**src/rtl/pong_pkg.sv**
```systemverilog
// Shared geometry constants and game state encoding for the SpeedPong engine.
package pong_pkg;

   localparam int unsigned COORD_W    = 10;
   localparam int unsigned FIELD_TOP  = 10;
   localparam int unsigned FIELD_BOT  = 471;
   localparam int unsigned P1_FACE_X  = 75;
   localparam int unsigned P2_FACE_X  = 565;
   localparam int unsigned BALL_Y1    = 225;
   localparam int unsigned BALL_Y2    = 255;
   localparam int unsigned SCREEN_W   = 640;
   localparam int unsigned PAD_RST_Y1 = 200;

   typedef enum logic [1:0] {IDLE, PLAY, POINT, OVER} state_t;

endpackage

```
**src/rtl/pong_paddle.sv**
```systemverilog
// One paddle: steps up/down once per frame, clamped to the playing field.
module pong_paddle
   import pong_pkg::*;
#(
   parameter int unsigned PAD_H    = 80,
   parameter int unsigned PAD_STEP = 4
) (
   input  logic               clk,
   input  logic               reset,
   input  logic               frame_tick,
   input  logic               freeze,
   input  logic               restore,
   input  logic               up,
   input  logic               dn,
   output logic [COORD_W-1:0] y1,
   output logic [COORD_W-1:0] y2
);

   localparam logic [COORD_W-1:0] Y_MIN  = COORD_W'(FIELD_TOP);
   localparam logic [COORD_W-1:0] Y_MAX  = COORD_W'(FIELD_BOT - PAD_H);
   localparam logic [COORD_W-1:0] STEP   = COORD_W'(PAD_STEP);
   localparam logic [COORD_W-1:0] HEIGHT = COORD_W'(PAD_H);
   localparam logic [COORD_W-1:0] Y_RST  = COORD_W'(PAD_RST_Y1);

   logic [COORD_W-1:0] y1_nx;

   always_comb begin
      y1_nx = y1;
      if (up && !dn)
         y1_nx = (y1 >= Y_MIN + STEP) ? y1 - STEP : Y_MIN;
      else if (dn && !up)
         y1_nx = (y1 + STEP <= Y_MAX) ? y1 + STEP : Y_MAX;
   end

   // y2 is kept as its own register so both edges come straight from flops
   always_ff @(posedge clk or posedge reset) begin
      if (reset) begin
         y1 <= Y_RST;
         y2 <= Y_RST + HEIGHT;
      end else if (restore) begin
         y1 <= Y_RST;
         y2 <= Y_RST + HEIGHT;
      end else if (frame_tick && !freeze) begin
         y1 <= y1_nx;
         y2 <= y1_nx + HEIGHT;
      end
   end

endmodule

```
**src/rtl/pong_engine.sv**
```systemverilog
// SpeedPong game-state engine: paddles, horizontal ball, hits, scoring, pause and game over.
// Define SPEEDUP_EN to raise ball speed by one on every paddle hit (saturating at MAX_SPEED).
module pong_engine
   import pong_pkg::*;
#(
   parameter int unsigned PAD_H        = 80,
   parameter int unsigned PAD_STEP     = 4,
   parameter int unsigned BALL_W       = 30,
   parameter int unsigned START_SPEED  = 2,
   parameter int unsigned MAX_SPEED    = 15,
   parameter int unsigned WIN_SCORE    = 7,
   parameter int unsigned PAUSE_FRAMES = 60
) (
   input  logic               clk,
   input  logic               reset,
   input  logic               frame_tick,
   input  logic               p1_up,
   input  logic               p1_dn,
   input  logic               p2_up,
   input  logic               p2_dn,
   input  logic               serve,
   output logic [COORD_W-1:0] p1y1,
   output logic [COORD_W-1:0] p1y2,
   output logic [COORD_W-1:0] p2y1,
   output logic [COORD_W-1:0] p2y2,
   output logic [COORD_W-1:0] ballx1,
   output logic [COORD_W-1:0] ballx2,
   output logic [3:0]         score1,
   output logic [3:0]         score2,
   output logic [3:0]         speed,
   output logic               game_over
);

   localparam logic [COORD_W-1:0] BW       = COORD_W'(BALL_W);
   localparam logic [COORD_W-1:0] BALL_RST = COORD_W'((SCREEN_W - BALL_W) / 2);
   localparam logic [COORD_W-1:0] BALL_MAX = COORD_W'(SCREEN_W - BALL_W);
   localparam logic [COORD_W-1:0] P1_FACE  = COORD_W'(P1_FACE_X);
   localparam logic [COORD_W-1:0] P2_FACE  = COORD_W'(P2_FACE_X);
   localparam logic [3:0]         SPD_START =
      4'((START_SPEED < MAX_SPEED) ? START_SPEED : MAX_SPEED);
   localparam logic [3:0]         WIN      = 4'(WIN_SCORE);
   localparam logic [7:0]         PAUSE    = 8'(PAUSE_FRAMES);

   state_t      state;
   logic        dir_right;
   logic [7:0]  pause_cnt;
   logic        freeze, restore;
   logic [10:0] nx, nx_right;
   logic        nx_neg, p1_ov, p2_ov, hit1, hit2, miss_l, miss_r;
   logic [3:0]  speed_hit;

   assign freeze  = (state == OVER);
   assign restore = freeze && serve;

   pong_paddle #(.PAD_H(PAD_H), .PAD_STEP(PAD_STEP)) u_pad1 (
      .clk(clk), .reset(reset), .frame_tick(frame_tick), .freeze(freeze),
      .restore(restore), .up(p1_up), .dn(p1_dn), .y1(p1y1), .y2(p1y2)
   );

   pong_paddle #(.PAD_H(PAD_H), .PAD_STEP(PAD_STEP)) u_pad2 (
      .clk(clk), .reset(reset), .frame_tick(frame_tick), .freeze(freeze),
      .restore(restore), .up(p2_up), .dn(p2_dn), .y1(p2y1), .y2(p2y2)
   );

`ifdef SPEEDUP_EN
   localparam logic [3:0] SPD_MAX = 4'(MAX_SPEED);
   assign speed_hit = (speed >= SPD_MAX) ? SPD_MAX : speed + 4'd1;
`else
   assign speed_hit = SPD_START;
`endif

   // Candidate position in 11 bits: bit 10 set means the ball left through column 0
   always_comb begin
      nx       = dir_right ? {1'b0, ballx1} + 11'(speed) : {1'b0, ballx1} - 11'(speed);
      nx_right = nx + 11'(BALL_W);
      nx_neg   = nx[10];
      p1_ov    = (p1y1 < COORD_W'(BALL_Y2)) && (p1y2 > COORD_W'(BALL_Y1));
      p2_ov    = (p2y1 < COORD_W'(BALL_Y2)) && (p2y2 > COORD_W'(BALL_Y1));
      hit1     = !dir_right && (ballx1 >= P1_FACE) && (nx_neg || nx <= 11'(P1_FACE_X)) && p1_ov;
      hit2     = dir_right && (ballx2 <= P2_FACE) && (nx_right >= 11'(P2_FACE_X)) && p2_ov;
      miss_l   = nx_neg;
      miss_r   = !nx_neg && (nx_right > 11'(SCREEN_W));
   end

   always_ff @(posedge clk or posedge reset) begin
      if (reset) begin
         state     <= IDLE;
         ballx1    <= BALL_RST;
         ballx2    <= BALL_RST + BW;
         dir_right <= 1'b1;
         speed     <= SPD_START;
         score1    <= 4'd0;
         score2    <= 4'd0;
         pause_cnt <= 8'd0;
         game_over <= 1'b0;
      end else begin
         case (state)
            IDLE: if (serve) state <= PLAY;
            PLAY: if (frame_tick) begin
               if (hit1) begin
                  ballx1    <= P1_FACE;
                  ballx2    <= P1_FACE + BW;
                  dir_right <= 1'b1;
                  speed     <= speed_hit;
               end else if (hit2) begin
                  ballx1    <= P2_FACE - BW;
                  ballx2    <= P2_FACE;
                  dir_right <= 1'b0;
                  speed     <= speed_hit;
               end else if (miss_l) begin
                  score2    <= score2 + 4'd1;
                  ballx1    <= '0;
                  ballx2    <= BW;
                  dir_right <= 1'b0;
                  pause_cnt <= PAUSE;
                  state     <= POINT;
               end else if (miss_r) begin
                  score1    <= score1 + 4'd1;
                  ballx1    <= BALL_MAX;
                  ballx2    <= BALL_MAX + BW;
                  dir_right <= 1'b1;
                  pause_cnt <= PAUSE;
                  state     <= POINT;
               end else begin
                  ballx1 <= nx[COORD_W-1:0];
                  ballx2 <= nx[COORD_W-1:0] + BW;
               end
            end
            // Direction was already aimed at the loser on entry; only recentre here
            POINT: if (frame_tick) begin
               if (pause_cnt <= 8'd1) begin
                  ballx1 <= BALL_RST;
                  ballx2 <= BALL_RST + BW;
                  speed  <= SPD_START;
                  if (score1 == WIN || score2 == WIN) begin
                     state     <= OVER;
                     game_over <= 1'b1;
                  end else begin
                     state <= IDLE;
                  end
               end else begin
                  pause_cnt <= pause_cnt - 8'd1;
               end
            end
            OVER: if (serve) begin
               state     <= IDLE;
               game_over <= 1'b0;
               ballx1    <= BALL_RST;
               ballx2    <= BALL_RST + BW;
               dir_right <= 1'b1;
               speed     <= SPD_START;
               score1    <= 4'd0;
               score2    <= 4'd0;
            end
            default: state <= IDLE;
         endcase
      end
   end

endmodule
```
**config.mk**
```make
export PLATFORM = ihp-sg13g2
export DESIGN_NAME = pong_engine
export DESIGN_NICKNAME = d
export VERILOG_FILES = /design/src/rtl/pong_pkg.sv /design/src/rtl/pong_paddle.sv /design/src/rtl/pong_engine.sv
export SDC_FILE = /design/constraint.sdc
export NUM_CORES = 1
export LEC_CHECK = 0
export BUFFER_PORTS_ARGS = -buffer_cell sg13g2_buf_2
export CAP_MARGIN = 40
export CORE_UTILIZATION = 59
export CTS_BUF_LIST = sg13g2_buf_16
export CTS_CLUSTER_DIAMETER = 80
export DETAILED_ROUTE_END_ITERATION = 10
export PLACE_DENSITY = 0.82
export SLEW_MARGIN = 20
export SYNTH_ARGS = -nofsm -noshare
export SYNTH_HDL_FRONTEND = slang
export SYNTH_SLANG_ARGS = --single-unit
```
**constraint.sdc**
```tcl
create_clock -name clk -period 2.37 [get_ports clk]
set_clock_uncertainty 0.2 [all_clocks]
set_input_delay 0.1185 -clock clk [delete_from_list [all_inputs] [get_ports clk]]
set_output_delay 0.1185 -clock clk [all_outputs]
set_load 0.01 [all_outputs]
```
# Word-level counts from Yosys, hierarchy flattened
# Index checks and enable logic that the tools add are counted.
# word_totals
reg_bits,84
in_bits,8
out_inout_bits,73
word_cells,183
# classes
addsub,13
order_cmp,14
n_eq_ne,20
muxes,85
n_reduce_logical,38
# ops
op,count
$mux W10,32
$mux W4,16
$pmux W10 S3,2
$mux W8,7
$ne A2 B2 Y1 const B,12
$add A10 B3 Y10 const B,2
$add A10 B7 Y10 const B,2
$ge A10 B4 Y1 const B,2
$gt A10 B8 Y1 const B,2
$le A10 B9 Y1 const B,2
$lt A10 B8 Y1 const B,2
$mux W2,10
$sub A10 B3 Y10 const B,2
$pmux W4 S2,2
$pmux W8 S2,1
$logic_and A1 B1 Y1,15
$reduce_and A7 Y1,2
$pmux W4 S3,1
$reduce_and A6 Y1,2
$add A10 B4 Y11,1
$add A11 B5 Y11 const B,1
$ge A11 B10 Y1 const B,1
$gt A11 B10 Y1 const B,1
$le A11 B7 Y1 const B,1
24 further kinds,49

# Depth between registers and ports, before layout
# Gate-level depths: netlist of the first run.
# logic_depth
word_depth,11
depth_mapped,11

# Modules after synthesis
# A second synthesis of the first run with hierarchy kept.
# unflattened
cells_unflattened,754
area_unflattened_um2,9987.6
# by_module_without_submodules
module,n_inst,cells_each,area_each_um2,seq_area_each_um2
pong_engine,1,378,5147.1,1959.6
pong_paddle (u_pad1),1,197,2489.2,783.8
pong_paddle (u_pad2),1,179,2351.3,783.8

# Worst setup path before layout of the first run
# Ideal clock, no wire load.
# synth_timing
path_type,reg-to-reg
startpoint,register u_pad1.y1[2]
endpoint,register u_pad1.y2[9]
arrival_ns,1.541
required_time_ns,2.051
setup_slack_ns,0.510
path_stages_with_launch,12
period_less_slack_ns,1.860
path_cell_list,dfrbpq_1 buf_2 nand3b_1 buf_2 or4_1 a221oi_1 buf_2 a221oi_1 nor3_2 o21ai_1 or4_1 nand3_1
# synth_between
elab_chain_len,8
elab_cells_between_ends,11
classes_between,add/sub (3); order compare (2); mux (6)
# synth_lines
item,line_no,source
"start, declared",pong_paddle.sv:15,"output logic [COORD_W-1:0] y1,"
"start signal, assigned",pong_paddle.sv:44,y1 <= y1_nx;
$add A10 B3 Y10,pong_paddle.sv:32,y1_nx = (y1 + STEP <= Y_MAX) ? y1 + STEP : Y_MAX;
$le A10 B9 Y1,pong_paddle.sv:32,
$mux W10,pong_paddle.sv:32,
$mux W10,pong_paddle.sv:31,else if (dn && !up)
$mux W10 (*),pong_paddle.sv:29,if (up && !dn)
$add A10 B7 Y10 (*),pong_paddle.sv:45,y2 <= y1_nx + HEIGHT;
$mux W10 (*),pong_paddle.sv:43,end else if (frame_tick && !freeze) begin
$mux W10 (*),pong_paddle.sv:40,end else if (restore) begin
"end signal, assigned",pong_paddle.sv:39,y2 <= Y_RST + HEIGHT;
"end signal, assigned",pong_paddle.sv:42,y2 <= Y_RST + HEIGHT;
"end signal, assigned",pong_paddle.sv:45,
"end, declared",pong_paddle.sv:16,output logic [COORD_W-1:0] y2
# Mark *: on every way between the ends. The rest lies on a longest branch, timed or not. The select of a mux whose other input is x is not followed.
# A chain may end at the register's enable or synchronous reset.

# Worst setup path after layout of the first run
# layout_timing
startpoint,register dir_right
endpoint,register pause_cnt[1]
# layout_between
elab_chain_len,7
elab_cells_between_ends,24
classes_between,add/sub (1); order compare (3); eq/ne (3); mux (6); reduce/logical (11)
# layout_lines
item,line_no,source
"start, declared",pong_engine.sv:45,logic dir_right;
"start signal, assigned",pong_engine.sv:90,dir_right <= 1'b1;
"start signal, assigned",pong_engine.sv:103,dir_right <= 1'b1;
"start signal, assigned",pong_engine.sv:108,dir_right <= 1'b0;
$mux W11,pong_engine.sv:74,"nx = dir_right ? {1'b0, ballx1} + 11'(speed) : {1'b0, ballx1} - 11'(speed);"
$add A11 B5 Y11 / $le A11 B7 Y1 (equally long branches),"pong_engine.sv:75, pong_engine.sv:79",
$ge A11 B10 Y1 / $logic_or A1 B1 Y1 (equally long branches),"pong_engine.sv:80, pong_engine.sv:79",
"$logic_and A1 B1 Y1, on equally long branches (2 in a row)","pong_engine.sv:80, pong_engine.sv:79",
$ne A2 B2 Y1 (no line),n/a,
$reduce_and A7 Y1 (no line),n/a,
"end signal, assigned",pong_engine.sv:142,pause_cnt <= pause_cnt - 8'd1;
"end, declared",pong_engine.sv:46,logic [7:0] pause_cnt;
# Several ways; a longest one is shown, not always the timed one. The select of a mux whose other input is x is not followed.

==> impl_metrics.py, run 1 <==
metrics = {
    "placed_design": {
        "pre_cts_ws_ps": 54.2,
        "gp_congestion": 0.621,
        "portBuffers": 76,
        "dp_hpwl_mm": 17.7,
    },
    "clock_tree": {
        "htreeDepth": 4,
        "cts_buffers": 17,
        "root_buffer": "buf_16",
        "clk_latency_ps": 210,
        "cts_tree": "done",
        "clk_pin_slew_ps": 20,
        "cts_sinks": 72,
        "clockBufferDepth": 2,
    },
    "hold_path": {
        "hold_path.class": "input pin to register",
    },
    "power_and_ir_drop": {
        "p_sw_frac": 0.349,
        "vdd_drop_max_v": 0.00882,
        "seqPwrFrac": 0.393,
        "p_leak_nw": 379,
        "p_int_mw": 4.31,
        "finalPower_mw": 6.63,
        "power_switching_mw": 2.31,
        "pwr-share-comb": 0.384,
        "power_frac_clock": 0.223,
        "power.density_nw_per_um2": 590,
    },
    "yosys": {
        "syn_area_sq_um": 9910,
        "synth.yosys.seq_area_share": 0.356,
        "synth_area_per_cell_sq_um": 13.3,
        "synth-seq-cells": 72,
        "synth_cell_type_count": 39,
        "synth_area_leaders": "dfrbpq_1 (36%), o21ai_1 (8.4%), nand2_1 (5.4%), nor2_1 (4.4%), a21oi_1 (4.4%)",
        "synth_top_area_frac": 0.356,
        "ys.warnings.count": 1,
        "synth.largest_area_cell": "dfrbpq_1",
        "syn_inst": 744,
        "synth-main-ff-cell": "dfrbpq_1",
    },
    "critical_path": {
        "critPathLaunchType": "register",
        "crit_required_ps": 2260,
        "r2r_slack_ps": 140,
        "crit_path_end_kind": "register",
        "arrival_ps": 2110,
        "crit_type": "register to register",
        "worstPathMaxFanout": 8,
    },
    "timing": {
        "rsz0062_at_grt": "false",
        "period_share": 0.939,
        "fin_ws_ps": 145,
        "drv_fanout": 1,
        "worst_hold_slack_ps": 25.6,
        "finalSetupTns_ps": 0,
        "tightest_slew_ps": 363,
        "setup_viol": 0,
        "hold_viol": 0,
        "slew_viol_final": 0,
        "maxSlewHeadroom": 0.855,
        "fmax_ghz": 0.449,
        "period_minus_slack_ps": 2230,
    },
    "final_layout": {
        "area_growth_pct": 13.4,
        "fin_util": 0.698,
        "nets": 843,
        "diodes": 0,
        "drive_gt1_frac": 0.138,
    },
    "die": {
        "die_w_um": 165,
        "row_count": 33,
        "pin_count": 81,
        "die_h_um": 165,
        "dieArea_sq_um": 27100,
        "coreArea_sq_um": 16100,
        "nWellTaps": 0,
        "start_util": 0.615,
    },
    "detailed_routing": {
        "antenna_left": 0,
        "dr.pass1.iters": 5,
        "vias_per_cell": 7.07,
        "wire_per_inst_um": 27.6,
        "wl_metal2_mm": 11.0,
        "wl_metal3_mm": 10.1,
        "drt_iter0_drc": 578,
        "wl_mm": 23.2,
        "drc": 0,
        "metal4_length_mm": 2.01,
        "vias": 5949,
        "top_layer": "Metal5",
    },
    "flow_run": {
        "drv_cap": 0,
    },
    "global_route": {
        "grt_max_degree": 17,
        "antenna_found_initial": 0,
        "grt-ovfl-total": 0,
        "grt_pass1_wl_mm": 36.6,
        "grt_pass1_vias": 5592,
        "grtUsageTotal": 0.117,
    },
    "outcome": {
        "status": "finished with violations",
        "violations": "max-fanout violations",
    },
}
==> cells by family (layout without fill, tap and decap cells) <==
family          Yosys count  in the layout  synth area share
mux                      11             11            0.0201
compound gates          202            202             0.207
other cells               2              4           0.00146
xor+xnor                 22             22            0.0322
simple gates            314            314             0.284
buf+inv                 121            216            0.0996
flops                    72             72             0.356
==> power groups by stage <==
stage                     Combinational [mW]  Sequential, mW  Clock [mW]
after CTS                               2.49            2.59        1.49
after global placement                  2.39            2.58           0
after floorplan                         1.85            2.49           0
after detailed placement                2.46            2.60           0
final                                   2.54            2.60        1.48
after global routing                    2.79            2.65        1.53
==> cell usage in the layout (no fill, tap or decap), types with 3 or more instances in the layout <==
cell type	n
or2_1	6
tielo	3
nor4_1	10
nor3_2	4
inv_1	56
a21o_1	24
buf_16	17
a22oi_1	21
and4_1	3
nand4_1	17
a21oi_2	3
buf_1	56
and2_1	16
mux2_1	11
buf_2	83
a221oi_1	14
xor2_1	9
nand3b_1	6
nor3_1	27
or4_1	5
o21ai_1	92
a21oi_1	48
nand3_1	40
and3_1	8
nand2b_1	19
or3_1	3
nor2b_1	9
nand2_1	74
dfrbpq_1	72
xnor2_1	13
nor2_1	60
==> flip-flops by register name, summed over array words and instances, names as in the netlist <==
name / cells
game_over: 1
u_pad2.y2: 10
score2: 4
pause_cnt: 8
dir_right: 1
u_pad1.y2: 6
ballx1: 10
state: 2
u_pad2.y1: 6
score1: 4
u_pad1.y1: 10
ballx2: 10
==> layer usage <==
| metal | global-route usage | vias to the layer above |
|---|---|---|
| Metal4 | 0.00777 | 6 |
| Metal5 | 0 | - |
| Metal1 | - | 2811 |
| Metal3 | 0.178 | 417 |
| Metal2 | 0.297 | 2715 |
==> worst max-delay path, cell delays in order, from the launching register on <==
cell and delay, ps:
dfrbpq_1 260, buf_2 170, or3_1 200, nor2_1 100
o21ai_1 180, a221oi_1 240, a21oi_2 170, a221oi_1 180
buf_1 190, buf_1 130, o21ai_1 70
==> per-stage QoR <==
step	area, sq um	instances
floorplan	9920	746
global placement	10300	810
detailed placement	10300	810
CTS	11200	837
global route	11200	841
finish	11200	841
==> cell usage after synthesis (14+ instances only) <==
| library cell | number |
|---|---|
| nand2b_1 | 19 |
| buf_1 | 39 |
| nor3_1 | 28 |
| nand4_1 | 17 |
| and2_1 | 16 |
| a21o_1 | 24 |
| a22oi_1 | 21 |
| nand3_1 | 40 |
| a221oi_1 | 14 |
| buf_2 | 18 |
| nor2_1 | 60 |
| o21ai_1 | 92 |
| a21oi_1 | 48 |
| nand2_1 | 74 |
| inv_1 | 48 |
| dfrbpq_1 | 72 |
==> area by class of cell <==
class                           count  area [sq um]
Clock buffer                       17           771
Clock inverter                      8          43.5
Fill cell                         762          4870
Multi-Input combinational cell    549          5390
Sequential cell                    72          3530
Timing Repair Buffer              142          1210
Inverter                           49           269
Tie cell                            4          29.0
==> final timing paths <==
check,start,end,depth (start not counted)
min in group asynchronous,reset,u_pad2.y2[1]$_DFFE_PP0P_,3
min,serve,state[0]$_DFFE_PP0P_,3
max,dir_right$_DFFE_PP1P_,pause_cnt[1]$_DFFE_PP0P_,10
min reg2reg,pause_cnt[7]$_DFFE_PP0P_,pause_cnt[7]$_DFFE_PP0P_,1
max in group asynchronous,reset,u_pad1.y2[8]$_DFFE_PP1P_,6
max reg2reg,dir_right$_DFFE_PP1P_,pause_cnt[1]$_DFFE_PP0P_,10
==> what timing repair did <==
action / CTS / global route
setup buffers: 0 / 4
setup endpoints to repair: 0 / 15
resized for setup: 0 / 2
endpoints found under the hold margin: 2 / 0
hold buffers: 2 / 0
No activity file was read; power rests on OpenSTA's default activity.
==> inputs of run 2 (changes only) <==
- CORE_UTILIZATION: 59 -> 25
- PLACE_DENSITY: 0.82 -> unset
==> run 2 against run 1 <==
The run still ends with max-fanout violations unresolved. Global-route usage shrank 5.8 points. Utilization shrank 41 points. Worst hold slack gained 30 ps. Sequential share of layout area shrank 0.15 points. Via count shrank 3.6%. Critical path type unchanged. Critical endpoint is now ballx1[4]$_DFFE_PP1P_. Largest cell class unchanged.
==> impl_metrics.py, run 2 (synthesis gave the netlist of run 1 again) <==
metrics = {
    "outcome": {
        "status": "finished with violations",
        "violations": "max-fanout violations",
    },
    "hold_path": {
        "hold_path.class": "input pin to register",
    },
    "final_layout": {
        "final_common_cell": "o21ai_1",
        "diodes": 0,
        "nets": 854,
        "final_cell_mix": "o21ai_1 (92), buf_2 (77), nand2_1 (74), buf_1 (74), dfrbpq_1 (72)",
        "area_growth_pct": 13.9,
        "drive_gt1_frac": 0.128,
    },
    "global_route": {
        "antenna_found_initial": 0,
        "grt_max_degree": 17,
        "grtUsageTotal": 0.0593,
        "grt-ovfl-total": 0,
        "grt_pass1_wl_mm": 37.7,
        "grt_pass1_vias": 5551,
    },
    "timing": {
        "fin_ws_ps": 153,
        "slew_viol_final": 0,
        "setup_viol": 0,
        "drv_fanout": 1,
        "tightest_slew_ps": 508,
        "finalSetupTns_ps": 0,
        "period_minus_slack_ps": 2220,
        "fmax_ghz": 0.451,
        "worst_hold_slack_ps": 55.4,
        "period_share": 0.936,
        "maxSlewHeadroom": 0.797,
        "rsz0062_at_grt": "false",
        "hold_viol": 0,
    },
    "power_and_ir_drop": {
        "finalPower_mw": 6.61,
        "vdd_drop_max_v": 0.00730,
        "power.density_nw_per_um2": 585,
        "seqPwrFrac": 0.394,
        "p_int_mw": 4.32,
        "power_frac_clock": 0.224,
        "pwr-share-comb": 0.382,
        "p_leak_nw": 1780,
        "power_switching_mw": 2.28,
        "p_sw_frac": 0.346,
    },
    "critical_path": {
        "arrival_ps": 2100,
        "crit_type": "register to register",
        "crit_required_ps": 2250,
        "crit_path_end_kind": "register",
        "critPathLaunchType": "register",
        "worstPathMaxFanout": 8,
    },
    "detailed_routing": {
        "drt_iter0_drc": 431,
        "antenna_left": 0,
        "drc": 0,
        "dr.pass1.iters": 5,
        "vias": 5733,
        "wl_mm": 24.5,
        "wire_per_inst_um": 28.8,
        "vias_per_cell": 6.73,
    },
    "die": {
        "die_w_um": 234,
        "nWellTaps": 0,
        "pin_count": 81,
        "start_util": 0.254,
        "coreArea_sq_um": 39100,
        "die_h_um": 234,
        "row_count": 52,
        "dieArea_sq_um": 54800,
    },
    "clock_tree": {
        "cts_buffers": 17,
        "clk_pin_slew_ps": 20,
        "clk_latency_ps": 220,
        "cts_sinks": 72,
        "htreeDepth": 4,
        "cts_tree": "done",
        "root_buffer": "buf_16",
        "clockBufferDepth": 2,
    },
    "flow_run": {
        "drv_cap": 0,
    },
    "placed_design": {
        "gp_congestion": 0.486,
        "dp_hpwl_mm": 19.7,
        "pre_cts_ws_ps": 199,
        "portBuffers": 76,
    },
}
==> run 2: changes by cell type in the layout (fill, tap and decap cells not counted), sizes merged <==
cell | before | now
buf | 157 | 169
dlygate4sd3 | 2 | 1
==> run 2: final timing paths <==
kind	startpoint	endpoint	slack, ps	cells after the start
min in group asynchronous	reset	pause_cnt[4]$_DFFE_PP0P_	110	2
setup / recovery	dir_right$_DFFE_PP1P_	ballx1[4]$_DFFE_PP1P_	150	10
hold / removal	frame_tick	game_over$_DFFE_PP0P_	60	5
max in group asynchronous	reset	ballx2[6]$_DFFE_PP1P_	1290	4
hold reg to reg	pause_cnt[7]$_DFFE_PP0P_	pause_cnt[7]$_DFFE_PP0P_	80	1
setup reg to reg	dir_right$_DFFE_PP1P_	ballx1[4]$_DFFE_PP1P_	150	10
==> run 2: layout make-up <==
class	count	area (sq um)
clock inverter	8	43.5
sequential	72	3530
tie	4	29.0
multi-input combinational	549	5380
clock buffer	17	771
timing repair buffer	153	1270
inverter	49	269
fill	2713	27800
==> run 2: metrics by stage <==
| step | util | cells | cell area (sq um) |
|---|---|---|---|
| after detailed placement | 0.268 | 826 | 10500 |
| after global placement | 0.268 | 826 | 10500 |
| after CTS | 0.289 | 852 | 11300 |
| final | 0.289 | 852 | 11300 |
| after floorplan | - | 746 | 9920 |
| after global routing | 0.289 | 852 | 11300 |
==> run 2: power by group through the flow <==
stage               clock network, mW  registers, mW  logic, mW
detailed placement                  0           2.62       2.53
global placement                    0           2.61       2.52
global route                     1.55           2.67       2.82
floorplan                           0           2.49       1.85
CTS                              1.50           2.61       2.55
finish                           1.48           2.60       2.52
==> run 2: critical path, stage by stage, from the launching register on <==
cell and delay [ps]:
dfrbpq_1 280, nand2b_2 160, nor4_2 230, o21ai_1 160
a221oi_1 210, a21oi_2 110, buf_1 140, a21oi_2 200
buf_1 210, a21oi_1 110, o21ai_1 90
==> run 2: per-layer routing <==
| metal | part of all wire | wire, um | global-route usage | up-vias |
|---|---|---|---|---|
| Metal1 | - | - | - | 2832 |
| Metal2 | 0.49 | 12100 | 0.148 | 2661 |
| Metal3 | 0.44 | 10900 | 0.0938 | 238 |
| Metal4 | 0.060 | 1480 | 0.000794 | 2 |
| Metal5 | 0.00041 | 10 | 0 | - |
==> run 2: repair_timing <==
action                     CTS  global route
hold buffers                 1             0
gates resized for setup      0             0
hold endpoints to repair     2             0
setup endpoints to repair    0             0
setup buffers                0             0
==> inputs of run 3 (changes only) <==
- clock period: 2.37 -> 2.45 ns (I/O delays scaled with it)
==> run 3 against run 2 <==
The run still ends with max-fanout violations unresolved. Combinational power fell by 3%. Flip-flop and latch count unchanged. Utilization fell by 0.074 points. Via count is 1.1% lower. Critical path type unchanged. Critical endpoint is now ballx1[6]$_DFFE_PP0P_. Largest cell class unchanged. Largest power group unchanged.
==> impl_metrics.py, run 3 (synthesis gave the netlist of run 1 again) <==
metrics = {
    "timing": {
        "setup_viol": 0,
        "period_minus_slack_ps": 2270,
        "rsz0062_at_grt": "false",
        "tightest_slew_ps": 395,
        "drv_fanout": 1,
        "slew_viol_final": 0,
        "hold_viol": 0,
        "period_share": 0.925,
        "finalSetupTns_ps": 0,
        "maxSlewHeadroom": 0.843,
        "fmax_ghz": 0.441,
    },
    "power_and_ir_drop": {
        "pwr-share-comb": 0.383,
        "power_switching_mw": 2.22,
        "seqPwrFrac": 0.393,
        "vdd_drop_max_v": 0.0122,
        "p_leak_nw": 1780,
        "p_sw_frac": 0.347,
        "power.density_nw_per_um2": 568,
        "p_int_mw": 4.18,
        "power_frac_clock": 0.224,
    },
    "final_layout": {
        "final_cells": 846,
        "drive_gt1_frac": 0.136,
        "final_cell_mix": "o21ai_1 (92), buf_2 (84), nand2_1 (74)",
        "diodes": 0,
        "area_growth_pct": 13.6,
        "final_common_cell": "o21ai_1",
        "nets": 848,
    },
    "die": {
        "row_count": 52,
        "start_util": 0.254,
        "die_w_um": 234,
        "nWellTaps": 0,
        "pin_count": 81,
        "dieArea_sq_um": 54800,
        "coreArea_sq_um": 39100,
        "die_h_um": 234,
    },
    "critical_path": {
        "arrival_ps": 2150,
        "worstPathMaxFanout": 8,
        "max_stage_delay_ps": 250,
        "crit_path_end_kind": "register",
        "cp_cell_sequence": "buf_1 -> nand3_1 -> nor2_1 -> o21ai_1 -> a221oi_1 -> a21oi_2 -> buf_1 -> a21oi_2 -> buf_2 -> a21oi_1 -> o21ai_1",
        "cpMaxStageDelayCell": "dfrbpq_1",
        "critPathLaunchType": "register",
        "cp_top_family": "compound AO/OA/AOI/OAI gates",
        "crit_required_ps": 2330,
        "cp_num_buf_inv": 3,
        "crit_type": "register to register",
    },
    "outcome": {
        "status": "finished with violations",
        "violations": "max-fanout violations",
    },
    "global_route": {
        "grt-ovfl-total": 0,
        "grt_pass1_vias": 5483,
        "grt_pass1_wl_mm": 37.2,
        "grtUsageTotal": 0.0583,
        "grt_max_degree": 17,
        "antenna_found_initial": 0,
    },
    "clock_tree": {
        "cts_tree": "done",
        "htreeDepth": 4,
        "root_buffer": "buf_16",
        "clk_latency_ps": 220,
        "cts_sinks": 72,
        "clockBufferDepth": 2,
        "clk_pin_slew_ps": 20,
        "cts_buffers": 17,
    },
    "placed_design": {
        "gp_congestion": 0.485,
        "dp_hpwl_mm": 19.5,
        "dp_cells": 814,
        "portBuffers": 76,
    },
    "flow_run": {
        "drv_cap": 0,
    },
    "detailed_routing": {
        "drt_iter0_drc": 356,
        "wl_mm": 24.5,
        "drc": 0,
        "dr.pass1.iters": 4,
        "vias_per_cell": 6.70,
        "wire_per_inst_um": 28.9,
        "antenna_left": 0,
        "vias": 5669,
    },
    "hold_path": {
        "hold_path.class": "input pin to register",
    },
}
## run 3: cell types whose count changed in the layout (fill, tap and decap cells not counted), sizes merged
cell	before	now
buf	169	162
dlygate4sd3	1	2
## run 3: final timing paths
| kind | start | endpoint | slack (ps) | cells after the start |
|---|---|---|---|---|
| worst min-delay path | frame_tick | game_over$_DFFE_PP0P_ | 50 | 5 |
| worst max-delay path | ballx1[2]$_DFFE_PP0P_ | ballx1[6]$_DFFE_PP0P_ | 180 | 11 |
| worst min register to register | pause_cnt[7]$_DFFE_PP0P_ | pause_cnt[7]$_DFFE_PP0P_ | 80 | 1 |
| min in group asynchronous | reset | u_pad2.y2[0]$_DFFE_PP0P_ | 380 | 3 |
| worst max register to register | ballx1[2]$_DFFE_PP0P_ | ballx1[6]$_DFFE_PP0P_ | 180 | 11 |
| max in group asynchronous | reset | ballx1[8]$_DFFE_PP1P_ | 980 | 6 |
## run 3: timing repair
| action | CTS | global route |
|---|---|---|
| hold endpoints to repair | 3 | 0 |
| gates resized for setup | 0 | 1 |
| hold buffers | 2 | 0 |
| setup endpoints to repair | 0 | 11 |
| setup buffers | 0 | 5 |
## run 3: stage by stage
stage | instance area [sq um] | hold slack (ps) | setup slack, ps | power [mW] | util
floorplan | 9920 | 55.2 | 590 | 4.20 | -
global placement | 10400 | 73.1 | 213 | 4.94 | 0.265
detailed placement | 10400 | 75.3 | 153 | 4.96 | 0.265
CTS | 11200 | 30.7 | 122 | 6.42 | 0.287
global route | 11300 | 82.1 | 35.0 | 6.78 | 0.288
finish | 11300 | 49.7 | 183 | 6.40 | 0.288
## run 3: cell type report
type | instances | area, sq um
Sequential cell | 72 | 3530
Clock inverter | 8 | 43.5
Tie cell | 4 | 29.0
Fill cell | 2701 | 27800
Timing Repair Buffer | 147 | 1240
Inverter | 49 | 269
Clock buffer | 17 | 771
Multi-Input combinational cell | 549 | 5380
## run 3: tightest hold or removal path: stages
cell and delay, ps:
buf_2 80, nand3_1 70, nor2_1 40, a21oi_1 80, nor2_1 30
## run 3: routing by layer
| metal | global-route usage | wire length, um | vias to the layer above |
|---|---|---|---|
| Metal1 | - | - | 2820 |
| Metal5 | 0 | 17 | - |
| Metal2 | 0.144 | 12500 | 2646 |
| Metal4 | 0.00135 | 1140 | 4 |
| Metal3 | 0.0927 | 10800 | 199 |
## run 3: power by group through the flow
stage	logic (mW)	clock network (mW)	registers, mW
6_report	2.45	1.43	2.51
5_1_grt	2.72	1.49	2.56
4_1_cts	2.46	1.45	2.51
3_5_place_dp	2.44	0	2.53
3_3_place_gp	2.42	0	2.51
2_1_floorplan	1.79	0	2.41
